==> config.mk <==
export PLATFORM = ihp-sg13g2
export DESIGN_NAME = rr_mux_arbiter
export DESIGN_NICKNAME = d
export VERILOG_FILES = /design/src/rtl/rr_mux_arbiter.sv
export SDC_FILE = /design/constraint.sdc
export NUM_CORES = 1
export LEC_CHECK = 0
export ABC_AREA = 1
export BUFFER_PORTS_ARGS = -buffer_cell sg13g2_buf_4
export CAP_MARGIN = 40
export CORE_UTILIZATION = 53
export CTS_BUF_LIST = sg13g2_buf_4 sg13g2_buf_8 sg13g2_buf_16
export DETAILED_ROUTE_END_ITERATION = 10
export GPL_TIMING_DRIVEN = 0
export PLACE_DENSITY = 0.77
export RECOVER_POWER = 50
export SKIP_LAST_GASP = 1
export SYNTH_ARGS = -nofsm -noshare
export SYNTH_HDL_FRONTEND = slang
export SYNTH_SLANG_ARGS = --single-unit
==> constraint.sdc <==
create_clock -name clk -period 1.05 [get_ports clk]
set_clock_uncertainty 0.05 [all_clocks]
set_input_delay 0.105 -clock clk [delete_from_list [all_inputs] [get_ports clk]]
set_output_delay 0.105 -clock clk [all_outputs]
set_load 0.05 [all_outputs]
==> src/rtl/rr_mux_arbiter.sv <==
// rr_mux_arbiter
//   Round-robin arbiter in front of a shared 1-bit mux. One requester at a
//   time owns the mux select. A grant is held until the owner drops its
//   request, or for at most max_hold consecutive cycles.
//
// Ports:
//   clk        rising-edge clock
//   reset      synchronous, active-high reset
//   req_in     per-requester request, level-sensitive
//   w_in       per-requester data bit (mux data inputs)
//   grant_out  registered one-hot grant, zero when idle
//   s_out      registered binary index of the current owner
//   valid_out  registered, high while a grant is active
//   f_out      w_in[s_out] while valid_out is high, else 0
module rr_mux_arbiter #(
    parameter int unsigned inputs   = 4,
    parameter int unsigned max_hold = 8
) (
    input  logic                      clk,
    input  logic                      reset,
    input  logic [inputs-1:0]         req_in,
    input  logic [inputs-1:0]         w_in,
    output logic [inputs-1:0]         grant_out,
    output logic [$clog2(inputs)-1:0] s_out,
    output logic                      valid_out,
    output logic                      f_out
);

    localparam int unsigned SW = $clog2(inputs);
    localparam int unsigned HW = $clog2(max_hold + 1);

    typedef enum logic {
        IDLE  = 1'b0,
        GRANT = 1'b1
    } state_t;

    state_t            state_q, state_d;
    logic [SW-1:0]     ptr_q, ptr_d;
    logic [HW-1:0]     hold_cnt_q, hold_cnt_d;
    logic [inputs-1:0] grant_q, grant_d;
    logic [SW-1:0]     s_q, s_d;
    logic              valid_q, valid_d;

    // First set bit of mask scanning start, start+1, ... wrapping at inputs
    // (not at a power of two).
    function automatic logic [SW-1:0] pick(input logic [inputs-1:0] mask,
                                           input logic [SW-1:0]     start);
        logic [SW-1:0] res;
        logic          found;
        int unsigned   idx;
        res   = '0;
        found = 1'b0;
        for (int unsigned i = 0; i < inputs; i++) begin
            idx = 32'(start) + i;
            if (idx >= inputs) idx = idx - inputs;
            if (!found && mask[idx[SW-1:0]]) begin
                found = 1'b1;
                res   = idx[SW-1:0];
            end
        end
        return res;
    endfunction

    function automatic logic [inputs-1:0] onehot(input logic [SW-1:0] idx);
        logic [inputs-1:0] v;
        v      = '0;
        v[idx] = 1'b1;
        return v;
    endfunction

    function automatic logic [SW-1:0] next_idx(input logic [SW-1:0] idx);
        return (idx == SW'(inputs - 1)) ? '0 : idx + SW'(1);
    endfunction

    logic              own_req;
    logic              timeout;
    logic [SW-1:0]     ptr_rel;
    logic [inputs-1:0] other;
    logic [SW-1:0]     new_owner;

    always_comb begin
        state_d    = state_q;
        ptr_d      = ptr_q;
        hold_cnt_d = hold_cnt_q;
        grant_d    = grant_q;
        s_d        = s_q;
        valid_d    = valid_q;

        own_req   = req_in[s_q];
        timeout   = (hold_cnt_q == HW'(max_hold));
        ptr_rel   = next_idx(s_q);
        other     = req_in & ~onehot(s_q);
        new_owner = '0;

        case (state_q)
            IDLE: begin
                if (req_in != '0) begin
                    new_owner  = pick(req_in, ptr_q);
                    grant_d    = onehot(new_owner);
                    s_d        = new_owner;
                    valid_d    = 1'b1;
                    hold_cnt_d = HW'(1);
                    state_d    = GRANT;
                end
            end
            GRANT: begin
                if (own_req && !timeout) begin
                    hold_cnt_d = hold_cnt_q + HW'(1);
                end else begin
                    // Release: the pointer moves past the owner first, and any
                    // other requester is granted on this same edge from it.
                    ptr_d = ptr_rel;
                    if (other != '0) begin
                        new_owner  = pick(other, ptr_rel);
                        grant_d    = onehot(new_owner);
                        s_d        = new_owner;
                        hold_cnt_d = HW'(1);
                    end else if (own_req) begin
                        // Timed out as sole requester: re-grant without a gap.
                        hold_cnt_d = HW'(1);
                    end else begin
                        grant_d = '0;
                        valid_d = 1'b0;
                        state_d = IDLE;
                    end
                end
            end
            default: state_d = IDLE;
        endcase
    end

    always_ff @(posedge clk) begin
        if (reset) begin
            state_q    <= IDLE;
            ptr_q      <= '0;
            hold_cnt_q <= '0;
            grant_q    <= '0;
            s_q        <= '0;
            valid_q    <= 1'b0;
        end else begin
            state_q    <= state_d;
            ptr_q      <= ptr_d;
            hold_cnt_q <= hold_cnt_d;
            grant_q    <= grant_d;
            s_q        <= s_d;
            valid_q    <= valid_d;
        end
    end

    assign grant_out = grant_q;
    assign s_out     = s_q;
    assign valid_out = valid_q;
    assign f_out     = valid_q & w_in[s_q];

endmodule

; ---- Word level (Yosys, flattened, before mapping)
; Cells that the tools add are included.
[word_totals]
reg_bits = 14
out_inout_bits = 8
word_cells = 195
[op_classes]
add_sub_neg = 16
magnitude_cmp = 22
n_eq_ne = 9
n_mux = 113
bitwise_logic = 5
n_reduce_logical = 24
[op_table]
columns = cell, n
row1 = 2-bit two-way mux, 45
row2 = 1-bit two-way mux, 42
row3 = 2-bit by 3-bit less-than comparator with 1-bit output (second input constant), 11
row4 = 4-bit two-way mux, 8
row5 = 1-bit binary-select mux with 2-bit select, 10
row6 = 3-bit greater-or-equal comparator (second input constant), 6
row7 = 4-bit case mux with 2 select lines, 2
row8 = 2-bit by 1-bit subtractor with 2-bit output (second input constant), 8
row9 = 2-bit by 2-bit adder with 3-bit output (second input constant), 4
row10 = 1-bit logical AND, 10
row11 = 2-bit != test (second input constant), 4
row12 = 4-bit nonzero test, 2
row13 = 1-bit logical NOT, 7
row14 = 2-bit by 1-bit adder with 3-bit output (second input constant), 2
row15 = 1-bit demux with 2-bit select, 3
row16 = 2-bit by 1-bit greater-or-equal comparator with 1-bit output (second input constant), 3
row17 = 2-bit by 3-bit greater-or-equal comparator with 1-bit output (second input constant), 2
row18 = 3-bit AND reduction, 2
row19 = 4-bit by 1-bit adder with 4-bit output (second input constant), 1
row20 = 4-bit AND, 1
row21 = 4-bit equality test (second input constant), 1
row22 = 4-bit by 1-bit != test with 1-bit output (second input constant), 1
row23 = 4-bit NOT, 1
row24 = 1-bit case mux with 2 select lines, 2
row25 = 9 further kinds, 11

; ---- Logic depth before layout (Yosys ltp)
; Gate-level depths: netlist of run 1.
[depth]
ltp_word = 41
mapped_depth = 14

; ---- Worst setup path after synthesis of run 1
; OpenSTA, ideal clock, no wires.
[synth_path]
path_type = flip-flop to flip-flop
start = reg s_q[0] (netlist: s_out[0])
end = reg grant_q[2] (netlist: grant_out[2])
setup_time_ns = 0.118
arrival_ns = 1.195
t_required_ns = 0.882
setup_slack_ns = -0.313
stages_incl_launch_ff = 12
n_path_buf = 1
synth_period_minus_slack_ns = 1.363
cell_sequence = dfrbpq_1 buf_8 nand2_2 nand2_1 nand2_2 nand2_2 nand2b_2 nor2_2 a21oi_1 nand2_1 nor2b_2 nor2b_2
[synth_between]
elab_chain_len = 38
[synth_lines]
columns = element, line
row1 = from (decl), 41  ; logic [SW-1:0] s_q, s_d;
row2 = from (signal assigned), 138  ; s_q <= '0;
row3 = from (signal assigned), 145  ; s_q <= s_d;
row4 = 2-bit by 1-bit adder with 2-bit output or 2-bit equality test (tied branches), 72  ; return (idx == SW'(inputs - 1)) ? '0 : idx + SW'(1);
row5 = 2-bit two-way mux, 72
row6 = 2-bit by 3-bit greater-or-equal comparator with 1-bit output or 2-bit by 1-bit subtractor with 2-bit output (tied branches), 55  ; if (idx >= inputs) idx = idx - inputs;
row7 = 2-bit two-way mux, 55
row8 = 2-bit two-way mux, 113  ; if (other != '0) begin
row9 = 2-bit two-way mux, 107  ; if (own_req && !timeout) begin
row10 = 2-bit two-way mux, 95  ; case (state_q)
row11 = 1-bit binary-select mux with 2-bit select, 56  ; if (!found && mask[idx[SW-1:0]]) begin
row12 = [22 not listed], -
row13 = 2-bit two-way mux, 95
row14 = 2-bit by 3-bit less-than comparator with 1-bit output (implied by the code) or 2-bit by 1-bit greater-or-equal comparator with 1-bit output (tied branches), 67  ; v[idx] = 1'b1;
row15 = 1-bit logical AND (implied by the code), 67
row16 = 1-bit two-way mux (implied by the code), 67
row17 = 1-bit demux with 2-bit select, 67
row18 = 4-bit two-way mux, 113
row19 = 4-bit two-way mux, 107
row20 = 4-bit case mux with 2 select lines, 95
row21 = to (signal assigned), 144  ; grant_q <= grant_d;
row22 = to (decl), 40  ; logic [inputs-1:0] grant_q, grant_d;
; Several ways; a longest one is shown, not always the timed one. The select of a mux whose other input is x is not followed.
; A chain may end at the register's enable or synchronous reset.

; ---- Worst setup path in the final report of run 1
[layout_path]
start = reg s_q[0] (netlist: s_out[0])
end = reg s_q[1] (netlist: s_out[1])
[layout_between]
elab_chain_len = 34
[layout_lines]
columns = element, line
row1 = 2-bit by 1-bit adder with 2-bit output or 2-bit equality test (tied branches), 72
row2 = 2-bit two-way mux, 72
row3 = 2-bit by 3-bit greater-or-equal comparator with 1-bit output or 2-bit by 1-bit subtractor with 2-bit output (tied branches), 55
row4 = 2-bit two-way mux, 55
row5 = 2-bit two-way mux, 113
row6 = 2-bit two-way mux, 107
row7 = 2-bit two-way mux, 95
row8 = 1-bit binary-select mux with 2-bit select, 56
row9 = [18 not listed], -
row10 = 1-bit logical AND, 56
row11 = 2-bit two-way mux, 56
row12 = 2-bit two-way mux, 113
row13 = 2-bit two-way mux, 107
row14 = 2-bit two-way mux, 95
row15 = 2-bit two-way mux, 113
row16 = 2-bit two-way mux, 107
row17 = 2-bit case mux with 2 select lines, 95
; Several ways; a longest one is shown, not always the timed one. The select of a mux whose other input is x is not followed.

==> results of run 1 <==
[worst paths after layout]
kind	end	slack, ps	depth (start not counted)
max	s_out[1]$_SDFFE_PP0P_	-270	13
min	state_q$_SDFF_PP0_	30	2
max reg2reg	s_out[1]$_SDFFE_PP0P_	-270	13
min reg2reg	valid_out$_SDFFE_PP0P_	270	2
[layout make-up]
cell class / count / area (sq um)
multi-input cells: 144 / 1470
repair buffers: 38 / 479
tie cells: 14 / 102
flip-flops and latches: 14 / 689
plain buffers: 2 / 47.2
fillers: 174 / 909
clock inverters: 1 / 5.44
clock buffers: 3 / 43.5
inverters: 23 / 149
[critical path: cells and delay by family (launching register included)]
| family | cells | cell delay, ps |
|---|---|---|
| simple gates | 7 | 480 |
| buf+inv | 4 | 300 |
| flops | 1 | 220 |
| compound gates | 2 | 130 |
[through the flow]
| step | util (%) | total power, mW |
|---|---|---|
| after global placement | 66.1 | 1.74 |
| after CTS | 75.9 | 2.18 |
| final | 76.6 | 2.23 |
| after global routing | 76.6 | 2.36 |
| after floorplan | - | 1.55 |
| after detailed placement | 66.5 | 1.77 |
[synth_stat cells (all sizes together)]
| library cell | instances | area, sq um |
|---|---|---|
| tiehi | 1 | 7.26 |
| inv | 23 | 140 |
| nor4 | 3 | 43.5 |
| dfrbpq | 14 | 686 |
| and3 | 1 | 12.7 |
| nor2b | 7 | 78.0 |
| a21oi | 21 | 191 |
| nand3b | 3 | 38.1 |
| nand3 | 8 | 72.6 |
| o21ai | 12 | 109 |
| a22oi | 1 | 10.8 |
| nand4 | 1 | 10.9 |
| buf | 2 | 47.2 |
| xnor2 | 2 | 29.0 |
| nor3 | 4 | 43.5 |
| nor2 | 18 | 149 |
| xor2 | 2 | 29.0 |
| and2 | 1 | 9.07 |
| nand2b | 4 | 41.7 |
| nand2 | 56 | 468 |
[cells by family (layout without fill, tap and decap cells)]
| logic type | count (synthesis) | in the layout | synth area share (%) |
|---|---|---|---|
| and+or+nand+nor | 106 | 106 | 43.7 |
| AOI/OAI and AO/OA | 34 | 34 | 14.0 |
| buffers and inverters | 25 | 67 | 8.44 |
| DFF | 14 | 14 | 31.0 |
| xor gates and xnor gates | 4 | 4 | 2.62 |
| other | 1 | 14 | 0.328 |
[report_power, final]
| part | internal [mW] | switching, mW | total, mW |
|---|---|---|---|
| registers | 0.817 | 0.0453 | 0.863 |
| clock network | 0.109 | 0.113 | 0.221 |
| logic | 0.484 | 0.659 | 1.14 |
| total | 1.41 | 0.817 | 2.23 |
[metal layers]
layer	global-route usage [%]	vias up	wire, microns
Metal1	-	705	-
Metal2	19.0	598	2470
Metal3	8.48	43	1690
Metal4	0.300	0	234
Metal5	0	-	0
[state kept, by name (all words and copies together) (netlist names)]
name	cells
s_out	2
valid_out	1
state_q	1
ptr_q	2
grant_out	4
hold_cnt_q	4
[timing repair]
action	CTS	global route
resized for setup	30	12
setup buffers	18	3
hold buffers	0	0
setup endpoints to repair	11	14
pin swaps	8	5
hold endpoints to repair	0	0
==> results.txt, run 1 <==
worst-margin pin slew - 428 ps
failing checks - setup timing
Well Taps - 0
post-route insts no fill - 239
crit path time final - 1320 ps
Pre-Repair DR Iteration Count - 4
number of antenna-violating nets in the routed design - 0
initial antenna violation count - 0
CTS tree - done
final setup violation count - 14
VDD IR-drop max - 9570 uV
CP max stage cell - dfrbpq_2
result of the run - complete, but fails checks
Die Footprint - 9930 sq um
synthesized flop and latch total - 14
synthesized area per cell - 12.0 sq um
Initial DRC Count - 99
GRT Total Usage - 6.60%
GP Congestion - 0.460
dpl ws - -408 ps
setup_tns - -2770 ps
nets - 250
HP Start - reset
Area Overhead vs Synth - 34.6%
drt via density - 5.63
Worst slew margin - 82.9%
Critical Path Start - s_out[0]$_SDFFE_PP0P_
std cell rows - 16
kind of critical path - reg2reg
Clock Path Buffers - 2
clk root buf - buf_4
ANT cells - 0
pins over their fanout limit - 0
reg-to-reg startpoint - s_out[0]$_SDFFE_PP0P_
IO Pins - 18
Num Clock Sinks - 14
f_max - 0.757 GHz
sequential fraction of the synthesis area - 31.0%
library cells used by synthesis - 28
Final Hold Viols - 0
Power Dens Cells - 747 nW/um^2
Vias - 1346
most frequent cells in the layout - nand2_1 (30), nand2_2 (26), inv_1 (19)
Leak - 80.9 nW
Arrival @ worst endpoint - 1320 ps
Pins Over Slew Limit - 0
drt total wl - 4400 microns
synth warn - 1
Crit path largest cell delay - 220 ps
Post-DP Area - 2590 sq um
DRC - 0
endpoint class of the critical path - flop
Post-Synthesis Cell Area - 2220 sq um
Inst Count DP - 216
CTS H-tree depth - 1
pin count of the biggest net entering global routing - 9
Worst-Skew Late Latency - 180 ps
port bufs - 17
most common cell after layout, fill and taps aside - nand2_1
clock-pin slew on the worst setup and hold paths - 50 ps
first-pass GRT wire length - 7310 microns
Max-Cap Viols - 0
Die Wd - 99.7 microns
Req. time, crit path - 1050 ps
most used cell, CP - nand2_2
initial core utilization - 56.9%
synthesized instance count - 184
CTS Buf Count - 3
final worst slack - -272 ps
WL per Instance - 18.4 microns
share of layout cells above drive strength 1 - 38.1%
Max FO, Critical Path - 4
WHS - 26.7 ps
number of global-route vias before repair - 1284
Detailed Place HPWL - 3220 microns
cells along the critical path - buf_1 -> buf_8 -> inv_8 -> nand2_2 -> nand2_2 -> nand2_2 -> nand2_2 -> nor3_2 -> nor2_1 -> nor2b_2 -> buf_1 -> a21oi_2 -> a21oi_1
Critical Path Source Type - flop
Die Y - 99.7 microns
RSZ-0062 raised after global routing - true
fin crit share - 126%
post-route cell area - 2980 sq um
Hold Path Class - in2reg
grt ovf - 0
Placeable Area - 3890 sq um
No activity file was read; power rests on OpenSTA's default activity.
==> run 2: changes to the inputs <==
- ABC_AREA: 1 -> default
- CORE_AREA: default -> 18 18 81 84
- CORE_UTILIZATION: 53 -> default
- DIE_AREA: default -> 0 0 99 102
- PLACE_DENSITY: 0.77 -> 0.75
- SKIP_LAST_GASP: 1 -> default
- clock period: 1.05 -> 1.5 ns (I/O delays scaled with it)
==> run 2 against run 1 <==
  * The flow now finishes without violations
  * Combinational power fell by 76%
  * Final cell count fell by 27%
  * Die area rose by 1.7%
  * Largest cell class unchanged
==> results.txt, run 2 <==
ANT cells - 0
Buf/Inv on CP - 3
Metal3 Track Usage GR - 7.80%
f_max - 0.724 GHz
worst-margin pin slew - 220 ps
count leader, synth - a21oi_1
synth warn - 1
GP Congestion - 0.489
most common cell after layout, fill and taps aside - buf_1
DRC - 0
final worst slack - 119 ps
GRT Total Usage - 5.91%
Synth area leader - dfrbpq_1
Vias - 1035
synthesized area per cell - 15.3 sq um
CTS Buf Count - 3
Pre-Repair DR Iteration Count - 4
VDD IR-drop max - 2370 uV
total power - 0.986 mW
CTS tree - done
result of the run - finished, final reports clean
synthesized flop and latch total - 14
final setup violation count - 0
drt via density - 5.91
Crit path largest cell delay - 210 ps
library cells used by synthesis - 36
IO Pins - 18
Detailed Place HPWL - 3100 microns
Max-Cap Viols - 0
hold_buf cts - 0
number of global-route vias before repair - 1064
Die Y - 102 microns
crit path time final - 1380 ps
Worst slew margin - 91.2%
sequential fraction of the synthesis area - 33.1%
Critical Path Start - s_out[0]$_SDFFE_PP0P_
Critical Path Source Type - flop
nets - 187
most frequent cells in the layout - buf_1 (16), a21oi_1 (14), tiehi (14)
Well Taps - 0
CTS H-tree depth - 1
dominant synthesized flop cell - dfrbpq_1
pin count of the biggest net entering global routing - 9
Metal4 usage - 0.282%
CP max stage cell - dfrbpq_2
Hold Path Class - in2reg
Pins Over Slew Limit - 0
drt total wl - 3840 microns
Max FO, Critical Path - 8
HP Start - reset
Req. time, crit path - 1510 ps
Final Hold Viols - 0
Post-Synthesis Cell Area - 2070 sq um
synthesized instance count - 135
Synth area leaders - dfrbpq_1 (33%), a21oi_1 (6.6%), buf_8 (4.6%)
Top Family by Delay on Critical Path - simple AND/OR/NAND/NOR gates
kind of critical path - reg2reg
clock-pin slew on the worst setup and hold paths - 50 ps
dpl ws - -25.1 ps
Clock Path Buffers - 2
std cell rows - 17
endpoint class of the critical path - flop
Placeable Area - 4010 sq um
Die Footprint - 10100 sq um
commonest cells in the netlist - a21oi_1 (15), dfrbpq_1 (14), nand2_1 (12)
WL per Instance - 21.9 microns
number of antenna-violating nets in the routed design - 0
Synth top area share - 33.1%
reg-to-reg startpoint - s_out[0]$_SDFFE_PP0P_
initial core utilization - 51.7%
fin crit share - 92.1%
Initial DRC Count - 127
Leak - 112 nW
Power Dens Cells - 399 nW/um^2
busiest grt layer - Metal2
Die Wd - 99 microns
clk root buf - buf_4
Filler cells - 212
Metal2 Use GR - 16.5%
port bufs - 15
cells along the critical path - buf_16 -> buf_2 -> nor4_2 -> nor2b_2 -> nor3_2 -> a221oi_1 -> buf_2 -> nor2b_2 -> nor3_2
share of layout cells above drive strength 1 - 22.9%
grt ovf - 0
first-pass GRT wire length - 6670 microns
Arrival @ worst endpoint - 1390 ps
pins over their fanout limit - 0
initial antenna violation count - 0
Worst-Skew Late Latency - 180 ps
Num Clock Sinks - 14
Area Overhead vs Synth - 19.3%
-- run 2: cell types whose count changed after synthesis, moves of 6 or more --
cell / delta
nand2_1: -27
inv_1: -12
a21oi_1: -6
o21ai_1: -8
nand2_2: -17
-- run 2: layout make-up --
type | instances | area [sq um] | area share, %
Inverter | 7 | 39.9 | 1.62
Clock buffer | 3 | 43.5 | 1.76
Sequential cell | 14 | 689 | 27.9
Tie cell | 14 | 102 | 4.11
Multi-Input combinational cell | 104 | 1160 | 46.8
Timing Repair Buffer | 24 | 249 | 10.1
Buffer | 9 | 192 | 7.78
-- run 2: stage by stage --
stage	instance area [sq um]	setup TNS (ps)	std cells	hold slack [ps]	utilization (%)
5_1_grt	2470	-0.860	175	52.6	61.6
3_3_place_gp	2380	0	163	242	59.5
2_1_floorplan	2170	0	148	156	-
6_report	2470	0	175	58.9	61.6
3_5_place_dp	2440	-122	171	244	60.9
4_1_cts	2490	0	174	54.8	62.2
-- run 2: cell families (layout without fill, tap and decap cells) --
kind of cell / after synthesis / after routing / synth area share [%]
other: 1 / 14 / 0.350
AO/OA/AOI/OAI: 28 / 28 / 14.3
buffers and inverters: 16 / 43 / 11.9
multiplexers: 6 / 6 / 6.48
XOR/XNOR: 2 / 2 / 1.40
flip-flops: 14 / 14 / 33.1
AND/OR/NAND/NOR: 68 / 68 / 32.5
-- run 2: what timing repair did --
action                     in CTS  in global routing
setup endpoints to repair       6                  5
pin swaps                       0                  1
gates resized for setup         3                  6
setup buffers                   0                  1
gates cloned                    0                  0
-- run 2: power by group --
| part | switching [mW] | internal [mW] |
|---|---|---|
| Clock | 0.0812 | 0.0740 |
| Sequential | 0.0176 | 0.538 |
| Combinational | 0.146 | 0.129 |
-- run 2: worst paths after layout --
path | to | slack (ps) | depth (start not counted)
hold reg to reg | grant_out[0]$_SDFFE_PP0P_ | 240 | 2
setup / recovery | grant_out[1]$_SDFFE_PP0P_ | 120 | 9
setup reg to reg | grant_out[1]$_SDFFE_PP0P_ | 120 | 9
hold / removal | grant_out[1]$_SDFFE_PP0P_ | 60 | 2
-- run 2: per-layer routing --
| layer | part of all wire, % | routed length (microns) |
|---|---|---|
| Metal3 | 39 | 1500 |
| Metal5 | 0.18 | 7 |
| Metal2 | 57 | 2180 |
| Metal4 | 3.8 | 147 |
==> run 3: changes to the inputs <==
- GPL_TIMING_DRIVEN: 0 -> default
- PLACE_DENSITY: 0.75 -> 0.81
==> run 3 against run 2 <==
  * Combinational power decreased by 16%
  * Wire length fell by 6.4%
  * Sequential cell count did not move
  * Design area is 8.6% lower
  * Clock power fell by 3%
  * Critical endpoint is now grant_out[2]$_SDFFE_PP0P_
  * Largest power group unchanged
==> results.txt, run 3 (synthesized netlist as in run 2, its figures left out) <==
result of the run - finished, final reports clean
WL per Instance - 21.3 microns
std cell rows - 17
Hold Path Class - in2reg
Final Hold Viols - 0
cell-internal power - 0.708 mW
Power Dens Cells - 414 nW/um^2
Num Clock Sinks - 14
clock-pin slew on the worst setup and hold paths - 50 ps
post-route insts no fill - 169
switching pwr - 0.229 mW
RSZ-0062 raised after global routing - false
VDD IR-drop max - 2790 uV
WHS - 67.7 ps
ANT cells - 0
Pins Over Slew Limit - 0
Max FO, Critical Path - 8
GP Congestion - 0.511
Vias - 1003
Clock Path Buffers - 2
final worst slack - 142 ps
Finished Core Util - 56.3%
pin count of the biggest net entering global routing - 9
setup_tns - 0 ps
Pre-Repair DR Iteration Count - 4
IO Pins - 18
CTS Buf Count - 3
crit path time final - 1360 ps
port bufs - 17
CTS H-tree depth - 1
clk root buf - buf_4
most common cell after layout, fill and taps aside - buf_1
number of antenna-violating nets in the routed design - 0
dpl ws - 172 ps
post-cts gate resize count - 0
Initial DRC Count - 96
f_max - 0.737 GHz
Worst slew margin - 89.5%
Sw Share - 24.4%
initial antenna violation count - 0
final setup violation count - 0
Area Overhead vs Synth - 9.02%
CTS tree - done
DRC - 0
sequential share of power - 59.3%
Critical Path Source Type - flop
Leak - 115 nW
grt ovf - 0
Die Y - 102 microns
Placeable Area - 4010 sq um
Worst-Skew Late Latency - 180 ps
Crit path largest cell delay - 270 ps
Well Taps - 0
Max-Cap Viols - 0
endpoint class of the critical path - flop
CP max stage cell - dfrbpq_1
Post-DP Area - 2280 sq um
cells along the critical path - mux2_2 -> and2_1 -> a21oi_1 -> a221oi_1 -> buf_1 -> or2_2 -> a21oi_2
Top Family by Delay on Critical Path - compound AO/OA/AOI/OAI gates
most frequent cells in the layout - buf_1 (17), a21oi_1 (16), dfrbpq_1 (14), tiehi (14)
number of global-route vias before repair - 978
Arrival @ worst endpoint - 1360 ps
initial core utilization - 51.7%
post-CTS setup buffers - 0
Die Footprint - 10100 sq um
kind of critical path - reg2reg
GRT Total Usage - 5.37%
Buf/Inv on CP - 1
worst-margin pin slew - 262 ps
drt via density - 5.93
combinational power share - 24.6%
Inst Count DP - 166
hold_buf cts - 0
nets - 181
post-route cell area - 2260 sq um
first-pass GRT wire length - 6060 microns
Detailed Place HPWL - 3030 microns
fin crit share - 90.5%
Die Wd - 99 microns
pins over their fanout limit - 0
Clock power frac - 16.1%
drt total wl - 3590 microns
share of layout cells above drive strength 1 - 15.4%
total power - 0.936 mW
Req. time, crit path - 1500 ps
run 3: cell types whose count changed in the layout (fill, tap and decap cells not counted), moves of 2 or more:
cell,previous run,this run
buf_8,3,0
a21oi_1,14,16
a21oi_2,5,3
buf_16,2,0
dfrbpq_1,12,14
dfrbpq_2,2,0
run 3: path summary, 6_finish.rpt:
check        cells past startpoint  slack, ps                        end                       from
min                              2         70      ptr_q[0]$_SDFFE_PP0P_                      reset
min reg2reg                      2        250  grant_out[2]$_SDFFE_PP0P_  grant_out[2]$_SDFFE_PP0P_
max                              7        140  grant_out[2]$_SDFFE_PP0P_      s_out[1]$_SDFFE_PP0P_
max reg2reg                      7        140  grant_out[2]$_SDFFE_PP0P_      s_out[1]$_SDFFE_PP0P_
run 3: layout make-up:
class	instances	area (sq um)
inverter	7	38.1
sequential	14	686
timing repair buffer	27	263
multi-input combinational	104	1130
clock buffer	3	43.5
tie	14	102
fill	250	1750
run 3: routing by layer:
metal,wire length (microns),up-vias,track usage [%]
Metal3,1410,22,7.43
Metal2,2100,443,14.8
Metal4,87,0,0
Metal5,0,-,0
Metal1,-,538,-
run 3: power groups by stage:
stage | clock (mW) | combinational (mW) | sequential, mW
global placement | 0 | 0.236 | 0.562
finish | 0.151 | 0.230 | 0.555
CTS | 0.157 | 0.243 | 0.556
global route | 0.175 | 0.253 | 0.558
detailed placement | 0 | 0.242 | 0.563
floorplan | 0 | 0.178 | 0.586
